## src/rtl/fantasy_mixer.sv

```systemverilog
// fantasy_mixer: per-pixel colour mixer with mode-dependent inversion and a
// frame-paced cross-fade between modes.
//
// Ports:
//   clk_i       pixel clock, all state on rising edge
//   rst_n       asynchronous active-low reset
//   tog_blk_i   one-cycle pulse, toggles block mode
//   tog_inv_i   one-cycle pulse, toggles inversion sense
//   bypass_i    level, forces plain pass-through of pixel data
//   blk_x_i     block-is-bright flag, aligned with data_i
//   hs_i/vs_i/de_i, data_i   input video (channel 0 in LSBs)
//   hs_o/vs_o/de_o, data_o   output video, 2 cycles behind the inputs
//   led_o       {inverted sense, fade in progress, 0, block mode}
//   strength_o  current fade strength s (0 .. 2^SW)
module fantasy_mixer #(
    parameter int CW   = 8,
    parameter int NCH  = 3,
    parameter int SW   = 4,
    parameter int STEP = 4
) (
    input  logic              clk_i,
    input  logic              rst_n,
    input  logic              tog_blk_i,
    input  logic              tog_inv_i,
    input  logic              bypass_i,
    input  logic              blk_x_i,
    input  logic              hs_i,
    input  logic              vs_i,
    input  logic              de_i,
    input  logic [NCH*CW-1:0] data_i,
    output logic              hs_o,
    output logic              vs_o,
    output logic              de_o,
    output logic [NCH*CW-1:0] data_o,
    output logic [3:0]        led_o,
    output logic [SW:0]       strength_o
);

    // Bit 0 = block mode, bit 1 = inverted sense, so each toggle is one XOR.
    typedef enum logic [1:0] {
        DIRECT    = 2'b00,
        BLK_DARK  = 2'b01,
        INV       = 2'b10,
        BLK_LIGHT = 2'b11
    } mode_t;

    typedef enum logic [1:0] {
        STEADY,
        FADE_OUT,
        FADE_IN
    } state_t;

    localparam logic [SW:0]   S_FULL = {1'b1, {SW{1'b0}}};
    localparam logic [SW:0]   S_STEP = (SW+1)'(STEP);

    // Block toggle takes priority when both pulses arrive together.
    function automatic mode_t toggled(input mode_t m, input logic blk);
        return blk ? mode_t'(m ^ 2'b01) : mode_t'(m ^ 2'b10);
    endfunction

    state_t      state;
    mode_t       mode;
    mode_t       pend;
    logic [SW:0] s;
    logic        vs_prev;

    logic        tog;
    logic        frame;
    mode_t       mode_tog;
    mode_t       pend_tog;
    logic [SW:0] s_dn;
    logic [SW:0] s_up;
    logic [SW+1:0] s_sum;

    always_comb begin
        tog      = tog_blk_i | tog_inv_i;
        frame    = vs_i & ~vs_prev;
        mode_tog = toggled(mode, tog_blk_i);
        pend_tog = toggled(pend, tog_blk_i);
        s_dn     = (s > S_STEP) ? s - S_STEP : '0;
        s_sum    = {1'b0, s} + {1'b0, S_STEP};
        s_up     = (s_sum >= {1'b0, S_FULL}) ? S_FULL : s_sum[SW:0];
    end

    // A toggle in the same cycle as a frame event wins; the fade step is
    // simply not taken that cycle.
    always_ff @(posedge clk_i or negedge rst_n) begin
        if (!rst_n) begin
            state   <= STEADY;
            mode    <= BLK_DARK;
            pend    <= BLK_DARK;
            s       <= S_FULL;
            vs_prev <= 1'b0;
        end else begin
            vs_prev <= vs_i;
            case (state)
                STEADY: begin
                    if (tog) begin
                        pend <= mode_tog;
                        if (mode == DIRECT) begin
                            // DIRECT looks the same at any strength, so
                            // commit at once and fade the new mode in.
                            mode  <= mode_tog;
                            s     <= '0;
                            state <= FADE_IN;
                        end else begin
                            state <= FADE_OUT;
                        end
                    end
                end
                FADE_OUT: begin
                    if (tog) begin
                        pend <= pend_tog;
                        if (pend_tog == mode) state <= FADE_IN;
                    end else if (frame) begin
                        if (s_dn == '0) begin
                            mode <= pend;
                            if (pend == DIRECT) begin
                                s     <= S_FULL;
                                state <= STEADY;
                            end else begin
                                s     <= '0;
                                state <= FADE_IN;
                            end
                        end else begin
                            s <= s_dn;
                        end
                    end
                end
                FADE_IN: begin
                    if (tog) begin
                        pend  <= mode_tog;
                        state <= FADE_OUT;
                    end else if (frame) begin
                        s <= s_up;
                        if (s_up == S_FULL) state <= STEADY;
                    end
                end
                default: state <= STEADY;
            endcase
        end
    end

    assign led_o      = {mode[1], (state != STEADY), 1'b0, mode[0]};
    assign strength_o = s;

    // Stage 1: register pixel, inversion decision and strength.
    logic px_inv;
    always_comb begin
        case (mode)
            DIRECT:    px_inv = 1'b0;
            INV:       px_inv = 1'b1;
            BLK_DARK:  px_inv = blk_x_i;
            BLK_LIGHT: px_inv = ~blk_x_i;
            default:   px_inv = 1'b0;
        endcase
        if (bypass_i) px_inv = 1'b0;
    end

    logic [NCH*CW-1:0] d1;
    logic              inv1;
    logic [SW:0]       s1;
    logic [2:0]        sync1;
    logic [NCH*CW-1:0] mix;

    // out = d + floor((~d - d) * s / 2^SW); the result always lies between
    // d and ~d, so truncating the sum to CW bits is exact.
    for (genvar c = 0; c < NCH; c++) begin : g_ch
        logic [CW-1:0]          dc;
        logic signed [CW+1:0]   diff;
        logic signed [CW+SW+3:0] prod;
        always_comb begin
            dc   = d1[c*CW +: CW];
            diff = $signed({2'b00, ~dc}) - $signed({2'b00, dc});
            prod = diff * $signed({1'b0, s1});
        end
        assign mix[c*CW +: CW] = inv1 ? dc + CW'(prod >>> SW) : dc;
    end

    always_ff @(posedge clk_i or negedge rst_n) begin
        if (!rst_n) begin
            d1     <= '0;
            inv1   <= 1'b0;
            s1     <= '0;
            sync1  <= '0;
            data_o <= '0;
            hs_o   <= 1'b0;
            vs_o   <= 1'b0;
            de_o   <= 1'b0;
        end else begin
            d1     <= data_i;
            inv1   <= px_inv;
            s1     <= s;
            sync1  <= {vs_i, hs_i, de_i};
            data_o <= mix;
            vs_o   <= sync1[2];
            hs_o   <= sync1[1];
            de_o   <= sync1[0];
        end
    end

endmodule

```

## config.mk

```make
export PLATFORM = ihp-sg13g2
export DESIGN_NAME = fantasy_mixer
export DESIGN_NICKNAME = d
export VERILOG_FILES = /design/src/rtl/fantasy_mixer.sv
export SDC_FILE = /design/constraint.sdc
export NUM_CORES = 1
export LEC_CHECK = 0
export ABC_AREA = 1
export BUFFER_PORTS_ARGS = -buffer_cell sg13g2_buf_2
export CAP_MARGIN = 30
export CORE_ASPECT_RATIO = 0.7
export CORE_MARGIN = 20
export CORE_UTILIZATION = 45
export DETAILED_ROUTE_END_ITERATION = 10
export PLACE_DENSITY = 0.72
export REMOVE_ABC_BUFFERS = 1
export SKIP_CTS_REPAIR_TIMING = 1
export SLEW_MARGIN = 20
export SYNTH_ARGS = -nofsm -noshare
export SYNTH_HDL_FRONTEND = slang
export SYNTH_SLANG_ARGS = --single-unit
```

## constraint.sdc

```tcl
create_clock -name clk_i -period 2.2 [get_ports clk_i]
set_input_delay 0.22 -clock clk_i [delete_from_list [all_inputs] [get_ports clk_i]]
set_output_delay 0.22 -clock clk_i [all_outputs]
set_load 0.01 [all_outputs]
```

==> results of run 1 <==
==> flip-flops by register name, indices dropped and copies added (netlist names) <==
register / count
s1: 5
pend: 2
vs_o: 1
hs_o: 1
d1: 24
de_o: 1
sync1: 3
data_o: 24
strength_o: 5
mode: 2
inv1: 1
state: 2
==> power by group through the flow <==
stage                     registers [mW]  logic, mW  clock network, mW
after floorplan                     2.40       2.50                  0
after global placement              2.32       3.97                  0
after detailed placement            2.33       4.12                  0
after CTS                           2.32       4.16               1.63
after global routing                2.34       4.85               1.68
final                               2.32       4.40               1.59
==> worst max-delay path, cell delays in order (launching register included) <==
cell and delay (ps):
dfrbpq_2 190, buf_8 90, buf_8 80, nand2_1 80, nand2_2 60, nand2_2 50, nand2b_2 40, nand3_1 160
inv_2 60, nand3_1 100, nand3_1 70, nand3_1 120, o21ai_1 190, buf_1 120, xor2_1 150, nor2_2 70
o21ai_1 120, nand2_1 100, nand2_2 50, nand2_2 50, nand2_2 40, nand2_2 50, nand2_2 40, nand2_2 70
nand3_1 70, nand3_1 80, nand2_1 50, nand2_1 60
==> final cells by class <==
type                    instances  area (um2)  share of cell area
inverters                     132         802              0.0437
tie cells                       1        7.26            0.000396
flip-flops and latches         71        3490               0.190
multi-input cells             883        8670               0.473
clock buffers                  17         749              0.0409
clock inverters                 9        49.0             0.00267
repair buffers                540        4560               0.249
==> kinds of logic after synthesis <==
group                     share of synthesized area
and+or+nand+nor                               0.369
buffers and inverters                         0.118
xor gates and xnor gates                      0.165
AOI/OAI and AO/OA                            0.0905
DFF                                           0.257
other                                      0.000536
==> metal layers <==
layer   vias to the layer above  track usage
Metal4                        0     0.000875
Metal5                        -            0
Metal1                     4665            -
Metal3                      248        0.141
Metal2                     3595        0.197
==> stage by stage <==
stage | setup TNS [ps] | instances
2_1_floorplan | -1250 | 1087
3_3_place_gp | -1000 | 1568
3_5_place_dp | -1850 | 1568
4_1_cts | -2100 | 1594
5_1_grt | -5370 | 1653
6_report | -2440 | 1653
==> layout by cell type (no fill, tap or decap) <==
master	netlist	final
a21o_1	3	3
a21oi_1	61	54
a21oi_2	0	7
a22oi_1	10	10
and2_1	8	8
and3_1	1	1
buf_1	10	404
buf_16	4	17
buf_2	8	91
buf_4	11	9
buf_8	13	9
dfrbpq_1	71	66
dfrbpq_2	0	5
dlygate4sd3_1	0	27
inv_1	111	119
inv_2	13	14
inv_4	6	6
inv_8	2	2
nand2_1	217	183
nand2_2	68	102
nand2b_1	26	24
nand2b_2	6	8
nand3_1	126	126
nand4_1	4	4
nor2_1	112	102
nor2_2	3	13
nor2b_1	12	12
nor3_1	6	6
nor4_1	6	6
o21ai_1	58	58
or2_1	2	2
tielo	1	1
xnor2_1	112	112
xor2_1	42	42
==> how the worst max path moves through the flow <==
stage	startpoint	to	slack, ps	cells after the start
floorplan	s1[2]	data_o[15]	-250	25
global placement	s1[0]	data_o[23]	-180	26
detailed placement	s1[1]	data_o[23]	-310	30
CTS	s1[1]	data_o[23]	-360	30
global route	s1[2]	data_o[23]	-590	27
finish	s1[1]	data_o[23]	-360	27
==> impl_metrics.toml, run 1 <==
[status]
status = "finished with violations"
violations = "fanout limit, setup timing"

[floorplan]
core_mm2 = 0.0289
die_area_mm2 = 0.0458
die_w_um = 247
rows = 37
initial_core_util = 0.468
die_height_um = 185
io_pins = 69
tap_cells = 0

[sta]
drv_slew = 0
timing.fmax_ghz = 0.390
whs_ps = 38.3
setup_ws_ps = -363
worst_pin_slew_ps = 348
worst_slew_margin_rel = 0.861
final.setup_skew_ps = 4.13
period_share = 1.16
period_needed_ps = 2560
rsz0062_at_grt = "true"
finalSetupViolCount = 12
report.final.hold_viol_count = 0
drv_fanout = 1

[setup_path]
worst_setup_path_start_kind = "register"
end_kind = "register"
r2r_cells = 27
critPathArrivalTime_ps = 2740
r2r-start = "s1[1]"
cp_max_fo = 8
crit_type = "reg -> reg"
r2r_slack_ps = -360
critPathRequiredTime_ps = 2380
r2r_end = "data_o[23]"

[final_layout]
final_area_mm2 = 0.0183
finalNetCount = 1679
antenna_cells = 0
area_delta_synth_final_pct = 35.4
utilization = 0.634
fillerInstances = 1569
drive_above_1_share = 0.171

[route]
wire_per_inst_um = 18.1
routed-wl-metal4_um = 1210
wl_metal3_um = 13100
wl_metal2_um = 15600
first_iter_violations = 461
dr_total_vias = 8508
firstDrtPassIters = 5
ant_nets = 0
routed_wl_um = 29900
viasPerCell = 5.15
drcViolationCount = 0
routed.top_layer = "Metal4"

[logic_synthesis]
yosysTopAreaCell = "dfrbpq_1"
synth.area.top_cells = "dfrbpq_1, xnor2_1, nand2_1"
yosysUniqueCellTypes = 31
synth_cells = 1133
synth_seq_area_share = 0.257
synth_top_area_frac = 0.257
synth_most_common_cell = "nand2_1"
netlist_area_mm2 = 0.0135
synth_top_flop_cell = "dfrbpq_1"
synthTopCellsByCount = "nand2_1, nand3_1, nor2_1, xnor2_1, inv_1"
ys_warn_count = 1
avgSynthCellArea_um2 = 12.0
synth-seq-cells = 71

[power_and_ir_drop]
p_leak_nw = 783
power_frac_comb = 0.530
power_switching_mw = 2.99
p_clk_frac = 0.191
seqPwrFrac = 0.279
ir_worst_vdd_mv = 7.60
p_per_area_mw_per_mm2 = 453
swShare = 0.360
finalPower_mw = 8.30
p_int_mw = 5.32

[hold_path]
holdPathEnd = "inv1"
min_path_type = "in -> reg"
hp-start = "bypass_i"
min_delay_path_depth = 2

[clock_network]
cts_buffer_depth = 2
clk_pin_slew_ps = 30
cts_root_buf = "buf_8"
cts_tree = "done"
cts_buffers = 17
cts.sink_count = 71
cts_max_level = 4
clock_latency_ps = 300

[global_route]
overflow = 0
grt_max_degree = 17
grt_pass1_wl_um = 46100
grt_use_total = 0.0832
antenna_found_initial = 0
grt_pass1_vias = 7992

[run]
max_cap_violations = 0

[placed_design]
dpl_cell_area_mm2 = 0.0166
place.gp.congestion = 0.492
dp_slack_ps = -312
io_buffers = 67
dp.final_hpwl_um = 23600
Note: power is estimated with default switching activity, not from simulation.
==> inputs of run 2 (changes only) <==
--- a/config.mk
+++ b/config.mk
@@ -12,10 +12,11 @@
 export CORE_MARGIN = 20
 export CORE_UTILIZATION = 45
 export DETAILED_ROUTE_END_ITERATION = 10
-export PLACE_DENSITY = 0.72
+export PLACE_DENSITY = 0.7
 export REMOVE_ABC_BUFFERS = 1
 export SKIP_CTS_REPAIR_TIMING = 1
 export SLEW_MARGIN = 20
 export SYNTH_ARGS = -nofsm -noshare
 export SYNTH_HDL_FRONTEND = slang
 export SYNTH_SLANG_ARGS = --single-unit
+export TNS_END_PERCENT = 10
==> constraint.sdc (replaced) <==
create_clock -name clk_i -period 3 [get_ports clk_i]
set_input_delay 0.3 -clock clk_i [delete_from_list [all_inputs] [get_ports clk_i]]
set_output_delay 0.3 -clock clk_i [all_outputs]
set_load 0.01 [all_outputs]
==> impl_metrics.toml, run 2 (synthesis results as in run 1) <==
[global_route]
grt_use_total = 0.0723
antenna_found_initial = 0
grt_pass1_wl_um = 39400
overflow = 0
grt_pass1_vias = 6891
grt_max_degree = 17

[final_layout]
fin_cells = 1224
reg_top3 = "d1 (24), data_o (24)"
antenna_cells = 0
finalNetCount = 1250
final_common_cell = "nand2_1"
drive_above_1_share = 0.156
layout_common_cells = "nand2_1, nand3_1, inv_1"
area_delta_synth_final_pct = 7.01

[setup_path]
crit_family = "simple AND/OR/NAND/NOR gates"
r2r_slack_ps = 330
critPathRequiredTime_ps = 3180
critPathArrivalTime_ps = 2850
slowest_stage = "dfrbpq_2"
end_kind = "register"
r2r_cells = 26
max_stage_delay_ps = 250
cp_max_fo = 8
r2r_end = "data_o[23]"
crit_type = "reg -> reg"
r2r-start = "s1[3]"
worstPathBufferInverterCount = 3
crit_top_cell = "nand2_2"
worst_setup_path_start_kind = "register"

[run]
max_cap_violations = 0

[sta]
whs_ps = 81.8
period_share = 0.889
timing.fmax_ghz = 0.375
finalSetupViolCount = 0
final.setup_skew_ps = 8.13
setup_ws_ps = 333
drv_fanout = 1
period_needed_ps = 2670
worst_slew_margin_rel = 0.852
rsz0062_at_grt = "false"
worst_pin_slew_ps = 371
drv_slew = 0
report.final.hold_viol_count = 0
fin_tns_setup_ps = 0

[placed_design]
place.gp.congestion = 0.490
io_buffers = 67
dp.final_hpwl_um = 20300
dp_slack_ps = 271
post-place-cells = 1198

[route]
drcViolationCount = 0
viasPerCell = 5.65
wire_per_inst_um = 20.4
dr_total_vias = 6910
routed_wl_um = 25000
first_iter_violations = 250
ant_nets = 0
firstDrtPassIters = 4

[clock_network]
clk_pin_slew_ps = 30
cts_buffer_depth = 2
clock_latency_ps = 300
cts_max_level = 4
cts_tree = "done"
cts_root_buf = "buf_8"
cts_buffers = 17
cts.sink_count = 71

[hold_path]
min_path_type = "in -> reg"
holdPathEnd = "d1[11]"
hp-start = "data_i[11]"
min_delay_path_depth = 1

[status]
violations = "fanout limit"
status = "finished with violations"

[floorplan]
die_w_um = 247
die_area_mm2 = 0.0458
die_height_um = 185
initial_core_util = 0.468
core_mm2 = 0.0289
io_pins = 69
rows = 37
tap_cells = 0

[power_and_ir_drop]
p_leak_nw = 967
p_per_area_mw_per_mm2 = 367
ir_worst_vdd_mv = 6.37
finalPower_mw = 5.32
run 2: cell count changes in the layout (fill, tap and decap cells not counted), sizes merged:
cell         before  now
buf             530  128
dlygate4sd3      27    0
run 2: metal layers:
layer | wire length, um | global-route usage | share of wire | vias up
Metal5 | 0 | 0 | 0 | -
Metal1 | - | - | - | 3780
Metal3 | 12500 | 0.135 | 0.50 | 104
Metal4 | 536 | 0.00126 | 0.021 | 0
Metal2 | 12000 | 0.155 | 0.48 | 3026
run 2: final cells by class:
| cell class | instances | area, um2 |
|---|---|---|
| Clock inverter | 9 | 49.0 |
| Inverter | 132 | 800 |
| Multi-Input combinational cell | 883 | 8460 |
| Sequential cell | 71 | 3480 |
| Clock buffer | 17 | 749 |
| Timing Repair Buffer | 111 | 938 |
| Fill cell | 1787 | 14400 |
| Tie cell | 1 | 7.26 |
run 2: power by group:
part           switching [mW]  internal, mW
logic                    1.44          1.02
clock network           0.354         0.807
registers               0.108          1.59
run 2: worst max path at each step:
stage                     slack (ps)          to  cells past startpoint   from
final                            330  data_o[23]                     26  s1[3]
after global routing              20  data_o[15]                     29  s1[1]
after CTS                        230  data_o[23]                     26  s1[3]
after detailed placement         270  data_o[23]                     26  s1[3]
after global placement           340   data_o[7]                     29  s1[1]
after floorplan                  550  data_o[15]                     25  s1[2]
run 2: per-stage QoR:
step                      cell area [um2]   util
after floorplan                     12700      -
after global placement              13700  0.473
after detailed placement            13700  0.473
after CTS                           14500  0.501
after global routing                14500  0.501
final                               14500  0.501
run 2: worst register-to-register path, stage delays in order (launching register included):
cell      delay, ps
dfrbpq_2        250
inv_2           110
buf_2           160
nor2_1          150
xnor2_1         160
xor2_1          180
xnor2_1         160
inv_1            50
nand2_1          60
nand3_1         110
nand2_1         100
nand2_2          70
nand2_1          50
nand2_2          70
nand2_2          40
nand2_2          80
nand2_2          50
nand2_2          70
nand2_1          50
xnor2_1         130
nand2_2          80
nand2_2          50
nand2_2          50
nand3_1          60
nand3_1          90
nand2_1          50
nand2_1          60
==> inputs of run 3 (changes only) <==
--- a/config.mk
+++ b/config.mk
@@ -12,6 +12,7 @@
 export CORE_MARGIN = 20
 export CORE_UTILIZATION = 45
 export DETAILED_ROUTE_END_ITERATION = 10
+export MAX_ROUTING_LAYER = Metal4
 export PLACE_DENSITY = 0.7
 export REMOVE_ABC_BUFFERS = 1
 export SKIP_CTS_REPAIR_TIMING = 1
==> impl_metrics.toml, run 3 (synthesis results as in run 1) <==
[status]
status = "finished with violations"
violations = "fanout limit"

[placed_design]
dp.final_hpwl_um = 20300
place.gp.congestion = 0.605
io_buffers = 67

[final_layout]
layout_common_cells = "nand2_1, nand3_1, inv_1"
reg_top3 = "d1 (24), data_o (24)"
fillerInstances = 1787
area_delta_synth_final_pct = 7.01
antenna_cells = 0
finalNetCount = 1250
final_common_cell = "nand2_1"
drive_above_1_share = 0.156
seqCellArea_mm2 = 0.00348
multi_input_area_mm2 = 0.00846

[clock_network]
cts_buffers = 17
cts_tree = "done"
clk_pin_slew_ps = 30
cts_root_buf = "buf_8"
cts.sink_count = 71
clock_latency_ps = 300
cts_buffer_depth = 2
cts_max_level = 4

[sta]
whs_ps = 81.8
final.setup_skew_ps = 8.16
timing.fmax_ghz = 0.376
drv_fanout = 1
finalSetupViolCount = 0
period_needed_ps = 2660
drv_slew = 0
rsz0062_at_grt = "false"
period_share = 0.887
report.final.hold_viol_count = 0
fin_tns_setup_ps = 0
worst_slew_margin_rel = 0.852
worst_pin_slew_ps = 371

[route]
ant_nets = 0
viasPerCell = 5.66
wire_per_inst_um = 20.4
routed_wl_um = 24900
dr_total_vias = 6923
first_iter_violations = 261
drcViolationCount = 0
firstDrtPassIters = 5

[setup_path]
crit_type = "reg -> reg"
end_kind = "register"
critPathRequiredTime_ps = 3180
cp_max_fo = 8
worst_setup_path_start_kind = "register"
critPathArrivalTime_ps = 2850

[floorplan]
die_height_um = 185
io_pins = 69
tap_cells = 0
rows = 37
initial_core_util = 0.468
core_mm2 = 0.0289
die_w_um = 247
die_area_mm2 = 0.0458

[hold_path]
min_path_type = "in -> reg"

[global_route]
grt_pass1_wl_um = 39500
antenna_found_initial = 0
grt_max_degree = 17
grt_use_total = 0.101
grt_pass1_vias = 6931
overflow = 0

[power_and_ir_drop]
p_per_area_mw_per_mm2 = 367
p_leak_nw = 967
ir_worst_vdd_mv = 6.38

[run]
max_cap_violations = 0
[run 3: layout make-up]
cell class / count / area share
multi-input combinational: 883 / 0.584
sequential: 71 / 0.240
timing repair buffer: 111 / 0.0647
inverter: 132 / 0.0552
clock buffer: 17 / 0.0517
clock inverter: 9 / 0.00338
tie: 1 / 0.000501
[run 3: per-stage QoR]
step	cells	setup WS (ps)	area, um2	util	power, mW
3_3_place_gp	1198	344	13700	0.473	4.11
2_1_floorplan	1087	551	12700	-	3.60
6_report	1224	338	14500	0.501	5.32
4_1_cts	1224	228	14500	0.501	5.36
3_5_place_dp	1198	271	13700	0.473	4.16
5_1_grt	1224	17.2	14500	0.501	5.70
[run 3: power by group]
| part | internal (mW) | total (mW) | switching [mW] |
|---|---|---|---|
| sequential | 1.59 | 1.70 | 0.108 |
| combinational | 1.02 | 2.46 | 1.44 |
| clock | 0.807 | 1.16 | 0.354 |
[run 3: path summary, 6_finish.rpt]
path	from	end	slack [ps]	depth (start not counted)
max reg2reg	s1[3]	data_o[23]	340	26
min	data_i[11]	d1[11]	80	1
max	s1[3]	data_o[23]	340	26
max in group asynchronous	rst_n	data_o[5]	2080	4
min in group asynchronous	rst_n	pend[0]	190	1
min reg2reg	sync1[0]	de_o	190	0
[run 3: worst max-delay path, cell delays in order (launching register included)]
cell and delay, ps:
dfrbpq_2 250, inv_2 110, buf_2 160, nor2_1 150
xnor2_1 160, xor2_1 180, xnor2_1 160, inv_1 50
nand2_1 60, nand3_1 110, nand2_1 100, nand2_2 70
nand2_1 50, nand2_2 70, nand2_2 40, nand2_2 70
nand2_2 40, nand2_2 70, nand2_1 50, xnor2_1 130
nand2_2 80, nand2_2 50, nand2_2 50, nand3_1 60
nand3_1 90, nand2_1 50, nand2_1 60
[run 3: per-layer routing]
metal   up-vias  wire length (um)  global-route usage
Metal5        -                 0                   -
Metal4        0               543            0.000972
Metal3      114             12500               0.135
Metal2     3031             11900               0.155
Metal1     3778                 -                   -
